--- src/rtl/gray_updown.sv ---
// Up/down Gray-code counter with registered Gray and binary views and
// wrap flags that are either sticky (cleared by ClrFlags) or single-cycle pulses.
module gray_updown #(
  parameter int WIDTH  = 4,
  parameter bit STICKY = 1'b1
) (
  input  logic             Clk,
  input  logic             Reset,
  input  logic             En,
  input  logic             Dir,
  input  logic             Load,
  input  logic [WIDTH-1:0] LoadVal,
  input  logic             ClrFlags,
  output logic [WIDTH-1:0] Output,
  output logic [WIDTH-1:0] Binary,
  output logic             Overflow,
  output logic             Underflow
);

  localparam logic [WIDTH-1:0] MAX_BIN = {WIDTH{1'b1}};
  localparam logic [WIDTH-1:0] ONE     = {{(WIDTH-1){1'b0}}, 1'b1};
  localparam logic [WIDTH-1:0] ZERO    = {WIDTH{1'b0}};

  // Gray to binary: each binary bit is the XOR of all Gray bits at or above it.
  function automatic logic [WIDTH-1:0] gray2bin(input logic [WIDTH-1:0] g);
    logic [WIDTH-1:0] b;
    b[WIDTH-1] = g[WIDTH-1];
    for (int i = WIDTH - 2; i >= 0; i--) begin
      b[i] = b[i+1] ^ g[i];
    end
    return b;
  endfunction

  function automatic logic [WIDTH-1:0] bin2gray(input logic [WIDTH-1:0] b);
    return b ^ (b >> 1);
  endfunction

  // Initialisers give a power-up state identical to the reset state.
  logic [WIDTH-1:0] bin_q  = ZERO;
  logic [WIDTH-1:0] gray_q = ZERO;
  logic             ovf_q  = 1'b0;
  logic             unf_q  = 1'b0;

  logic [WIDTH-1:0] bin_d;
  logic [WIDTH-1:0] gray_d;
  logic             ovf_d;
  logic             unf_d;
  logic             wrap_up_s;
  logic             wrap_dn_s;

  // Next-state: Reset over Load over En; flags derive from the wrap detect.
  always_comb begin
    bin_d     = bin_q;
    wrap_up_s = 1'b0;
    wrap_dn_s = 1'b0;
    ovf_d     = ovf_q;
    unf_d     = unf_q;

    if (Reset) begin
      bin_d = ZERO;
    end else if (Load) begin
      bin_d = gray2bin(LoadVal);
    end else if (En) begin
      if (Dir) begin
        bin_d     = bin_q - ONE;
        wrap_dn_s = (bin_q == ZERO);
      end else begin
        bin_d     = bin_q + ONE;
        wrap_up_s = (bin_q == MAX_BIN);
      end
    end else begin
      bin_d = bin_q;
    end

    if (Reset) begin
      ovf_d = 1'b0;
      unf_d = 1'b0;
    end else if (STICKY) begin
      ovf_d = wrap_up_s | (ovf_q & ~ClrFlags);
      unf_d = wrap_dn_s | (unf_q & ~ClrFlags);
    end else begin
      ovf_d = wrap_up_s;
      unf_d = wrap_dn_s;
    end

    gray_d = bin2gray(bin_d);
  end

  // State registers; Gray is registered from the same next value as binary.
  always_ff @(posedge Clk) begin
    bin_q  <= bin_d;
    gray_q <= gray_d;
    ovf_q  <= ovf_d;
    unf_q  <= unf_d;
  end

  assign Output    = gray_q;
  assign Binary    = bin_q;
  assign Overflow  = ovf_q;
  assign Underflow = unf_q;

endmodule

--- config.mk ---
export PLATFORM = asap7
export DESIGN_NAME = gray_updown
export DESIGN_NICKNAME = d
export VERILOG_FILES = /design/src/rtl/gray_updown.sv
export SDC_FILE = /design/constraint.sdc
export NUM_CORES = 1
export LEC_CHECK = 0
export ABC_CLOCK_PERIOD_IN_PS = 390
export BUFFER_PORTS_ARGS = -buffer_cell BUFx2_ASAP7_75t_R
export CAP_MARGIN = 20
export CORE_MARGIN = 1
export CORE_UTILIZATION = 45
export CORNER = TC
export DETAILED_ROUTE_END_ITERATION = 12
export PLACE_DENSITY = 0.72
export REMOVE_ABC_BUFFERS = 1
export SYNTH_ARGS = -nofsm -noshare
export SYNTH_HDL_FRONTEND = slang
export SYNTH_SLANG_ARGS = --single-unit
--- constraint.sdc ---
# times in ps, capacitances in fF
create_clock -name Clk -period 390 [get_ports Clk]
set_input_delay 39 -clock Clk [delete_from_list [all_inputs] [get_ports Clk]]
set_output_delay 39 -clock Clk [all_outputs]
set_load 1 [all_outputs]
Yosys cells after proc, flatten, opt, wreduce, memory -nomap -nowiden
Cells that the tools add are included.
- register bits after elaboration: 10
- input bits: 10
- output and inout bits: 10
- logic and storage cells: 29
- add/subtract/negate cells: 2
- eq/ne operators: 1
- multiplexer cells: 12
- bitwise logic cells: 9
- reductions and logical operators: 1
- operator list (cell ; number):
    $mux W4 ; 4
    $mux W1 ; 8
    $add A4 B1 Y4 const B ; 1
    $eq A4 B4 Y1 const B ; 1
    $logic_not A4 Y1 ; 1
    $sub A4 B1 Y4 const B ; 1
    $xor A4 B3 Y4 ; 1
    $xor A1 B1 Y1 ; 3
    $and A1 B1 Y1 ; 2
    $or A1 B1 Y1 ; 2
    $not A1 Y1 ; 1

Logic depth before layout (Yosys ltp)
- word-level depth: 6
- gate-level depth with buffers: 6
- gate-level depth less buffers: 6

Worst setup path before layout
No wires, ideal clock.
- path kind: reg-to-reg
- start: register bin_q[0] (netlist: Binary[0])
- end: register gray_q[2] (netlist: Output[2])
- library setup time: 19.3 ps
- arrival: 241.0 ps
- required time: 370.7 ps
- setup slack: 129.7 ps
- stages on the path, launching flop included: 7
- buffers on the path: 0
- period minus slack after synthesis: 260.3 ps
- cell sequence: DFFHQNx1 INVx1 FAx1 XNOR2x2 AND4x1 AOI211x1 XOR2x2
- cells in the longest elaborated chain, start to end: 6
- elaborated cells between the ends (all ways): 7
- those cells by class: 2 x add/sub; 4 x mux; 1 x bitwise
- RTL lines (what ; RTL line ; RTL):
    from (decl) ; 39 ; logic [WIDTH-1:0] bin_q = ZERO;
    from (signal assigned) ; 91 ; bin_q <= bin_d;
    $add A4 B1 Y4 or $sub A4 B1 Y4 (tied branches) ; 68, 65 ;
    $mux W4 (*) ; 64 ; if (Dir) begin
    $mux W4 (*) ; 63 ; end else if (En) begin
    $mux W4 (*) ; 61 ; end else if (Load) begin
    $mux W4 (*) ; 59 ; if (Reset) begin
    $xor A4 B3 Y4 (*) ; 35 ; return b ^ (b >> 1);
    via gray_d[2] ; 45 ; logic [WIDTH-1:0] gray_d;
    to (signal assigned) ; 92 ; gray_q <= gray_d;
    to (decl) ; 40 ; logic [WIDTH-1:0] gray_q = ZERO;
Mark *: on every way through the listed nets, which the timed path passes. The rest lies on a longest branch.
A chain may end at the register's enable or synchronous reset.

Final worst setup path
Ends and elaborated chain as after synthesis.

==> results.py <==
metrics = {
    "detailed_routing": {
        "post-route-drc-count": 0,
        "routed-wl-m4_um": 11,
        "wl_m2_um": 63,
        "m3_length_um": 59,
        "routedWlPerCell_um": 1.22,
        "post_drt_via_cell_ratio": 5.13,
        "postRouteWirelength_um": 142,
        "drt.antenna.violating_nets": 0,
        "routed-via-count": 595,
        "drt-pass1-iter-count": 2,
        "dr.first_iter.drc_count": 13,
    },
    "timing": {
        "max_freq_mhz": 3750,
        "slew_worst_pin_ps": 52.5,
        "worst_clock_skew_ps": 2.28,
        "report.final.slew_viol_count": 0,
        "slew_headroom_pct": 83.6,
        "rsz0062_at_grt": "false",
        "setup-violations-final": 0,
        "final.setup.tns_ps": 0,
        "fin_crit_period_ps": 267,
        "layout_worst_path_cycle_share_pct": 68.3,
        "hold_viol_final": 0,
    },
    "worst_setup_path": {
        "worstPathCellList": "INVx1 -> FAx1 -> XNOR2x2 -> AND4x1 -> AOI211x1 -> XOR2x2",
        "cp_data_arrival_time_ps": 294,
        "crit_required_ps": 417,
        "path_class": "flip-flop to flip-flop",
        "timing.critical_path.slowest_stage_cell": "DFFHQNx1",
        "critical_path.startpoint_type": "flip-flop",
        "worst_stage_delay_on_the_critical_path_ps": 69,
        "crit_path_end_kind": "flip-flop",
        "crit_fanout": 4,
    },
    "floorplan": {
        "core-area_sq_um": 17.5,
        "floorplan.die.height_um": 6.36,
        "ioPinCount": 20,
        "fp.dieArea_sq_um": 40.5,
        "initial_core_util_pct": 49.0,
        "fp.dieW_um": 6.36,
        "num_rows": 15,
    },
    "place": {
        "dp.cells": 112,
        "hpwlAfterDp_um": 117,
        "place.port_buffers": 19,
        "globalplace.congestion": 0.470,
    },
    "cells_and_area": {
        "layoutNonFillerInstCount": 116,
        "synthToLayoutAreaGrowth_pct": 23.8,
        "sequential_cell_area_sq_um": 2.62,
        "fin_util_pct": 60.7,
        "finish.net_count": 98,
        "antenna_cells_inserted": 0,
        "multi_input_comb_area_sq_um": 4.74,
        "layout-drive-gt1-share_pct": 40.7,
        "fillers": 113,
    },
    "synth": {
        "synthesis_stage_register_bit_count": 9,
        "synth_sequential_area_ratio_pct": 30.6,
        "post_synth_num_cell_types": 24,
        "cell_types_with_the_highest_counts_after_synthesis": "INVx1 (16), DFFHQNx1 (9), AOI21x1 (4), XNOR2x2 (4)",
        "cell_taking_the_most_area_after_synthesis": "DFFHQNx1",
        "async_reset_ff_share_pct": 0,
        "synth.top_cells.by_area": "DFFHQNx1 (31%), INVx1 (8.2%), XNOR2x2 (7.5%)",
        "ys_dominant_reg_cell": "DFFHQNx1",
        "synth_largest_type_area_fraction_pct": 30.6,
        "syn_area_per_cell_sq_um": 0.128,
        "mappedNetlistArea_sq_um": 8.57,
        "ys_warn_count": 1,
        "post_synth_inst_count": 67,
        "yosysMostFrequentCell": "INVx1",
    },
    "pwr": {
        "total_power_mw": 0.0798,
        "p_per_area_nw_per_um2": 7520,
        "irDropWorstVdd_mv": 2.68,
        "cellLeakagePower_nw": 7.75,
    },
    "hold_path": {
        "hp-class": "input pin to flip-flop",
    },
    "global_route": {
        "wire_length_of_the_first_global_routing_pass_um": 248,
        "grt_max_degree": 10,
        "grt.total_usage_pct": 4.85,
        "globalRouteOverflowTotal": 0,
        "grt_pass1_vias": 601,
    },
    "cts": {
        "post_cts_resized": 0,
        "holdBufCountCts": 0,
        "worst_skew_pair.late_latency_ps": 39,
        "cts_setup_buffers": 0,
        "max-clock-path-buffers": 2,
        "cts_htree_levels": 1,
        "cts_tree": "built",
        "tritoncts_sink_count": 9,
        "tritoncts.num_buffers": 3,
        "clock_pin_slew_on_the_worst_setup_and_hold_paths_ps": 19,
        "ctsRootBufferMaster": "BUFx2",
    },
    "outcome": {
        "status": "finished, final reports clean",
    },
    "run": {
        "maxCapViolations": 0,
    },
}
## cell usage in the layout (no fill, tap or decap), drive strengths merged
master,synthesis,layout
OR3,3,3
OA31,1,1
XOR2,2,2
AND2,2,2
AOI211,3,3
AO32,1,1
NAND2,2,2
FA,1,1
XNOR2,5,5
OA211,1,1
AO21,4,4
INV,16,16
BUF,4,23
AND4,2,2
NOR3,1,1
AOI21,4,4
AND5,1,1
AND3,1,1
NOR2,4,4
DFFHQN,9,9
## sequential cells by signal (all words and copies together), names as in the netlist
signal	cells
Binary	4
Output	3
Overflow	1
Underflow	1
## kinds of logic after synthesis
| family | Yosys count | share of synthesized area [%] |
|---|---|---|
| buffers and inverters | 20 | 14.1 |
| AND/OR/NAND/NOR | 16 | 18.5 |
| AO/OA/AOI/OAI | 14 | 21.1 |
| flip-flops | 9 | 30.6 |
| XOR/XNOR | 7 | 13.3 |
| adder cells (fa/ha/maj) | 1 | 2.38 |
## worst max-delay path, delay by kind of cell, from the launching register on
kind                       cells  cell delay, ps
DFF                            1              69
AOI/OAI and AO/OA              1              21
adders and majority gates      1              30
xor gates and xnor gates       2              76
buffers and inverters          1              25
and+or+nand+nor                1              33
## stage by stage
step / cell area, sq um / setup slack (ps) / hold WS (ps)
after floorplan: 8.06 / 130 / 35.5
after global placement: 10.3 / 129 / 63.7
after detailed placement: 10.3 / 122 / 63.8
after CTS: 10.6 / 123 / 24.7
after global routing: 10.6 / 116 / 24.7
final: 10.6 / 123 / 25.7
## cell type report
| class | count | share of cell area [%] |
|---|---|---|
| timing repair buffer | 19 | 13.0 |
| tap | 30 | 8.24 |
| sequential | 9 | 24.7 |
| multi-input combinational | 38 | 44.6 |
| inverter | 16 | 6.59 |
| clock buffer | 4 | 2.75 |
## routing by layer
metal / global-route usage, % / part of all wire [%]
M7: 0 / 0
M6: 0 / 0
M5: 2.09 / 4.9
M4: 3.37 / 7.7
M3: 8.15 / 42
M2: 10.5 / 44
## power by group
part / leakage (nW) / internal, mW / switching (mW)
logic: 5.44 / 0.0131 / 0.0123
registers: 2.04 / 0.0320 / 0.00226
clock network: 0.273 / 0.0104 / 0.00981
## path summary, 6_finish.rpt
kind	start	to	slack [ps]	depth (start not counted)
worst max-delay path	Binary[0]	Output[2]	123	6
worst min register to register	Overflow	Overflow	63	3
worst min-delay path	Load	Binary[0]	26	2
worst max register to register	Binary[0]	Output[2]	123	6
Power figures use the tool's default switching activity.
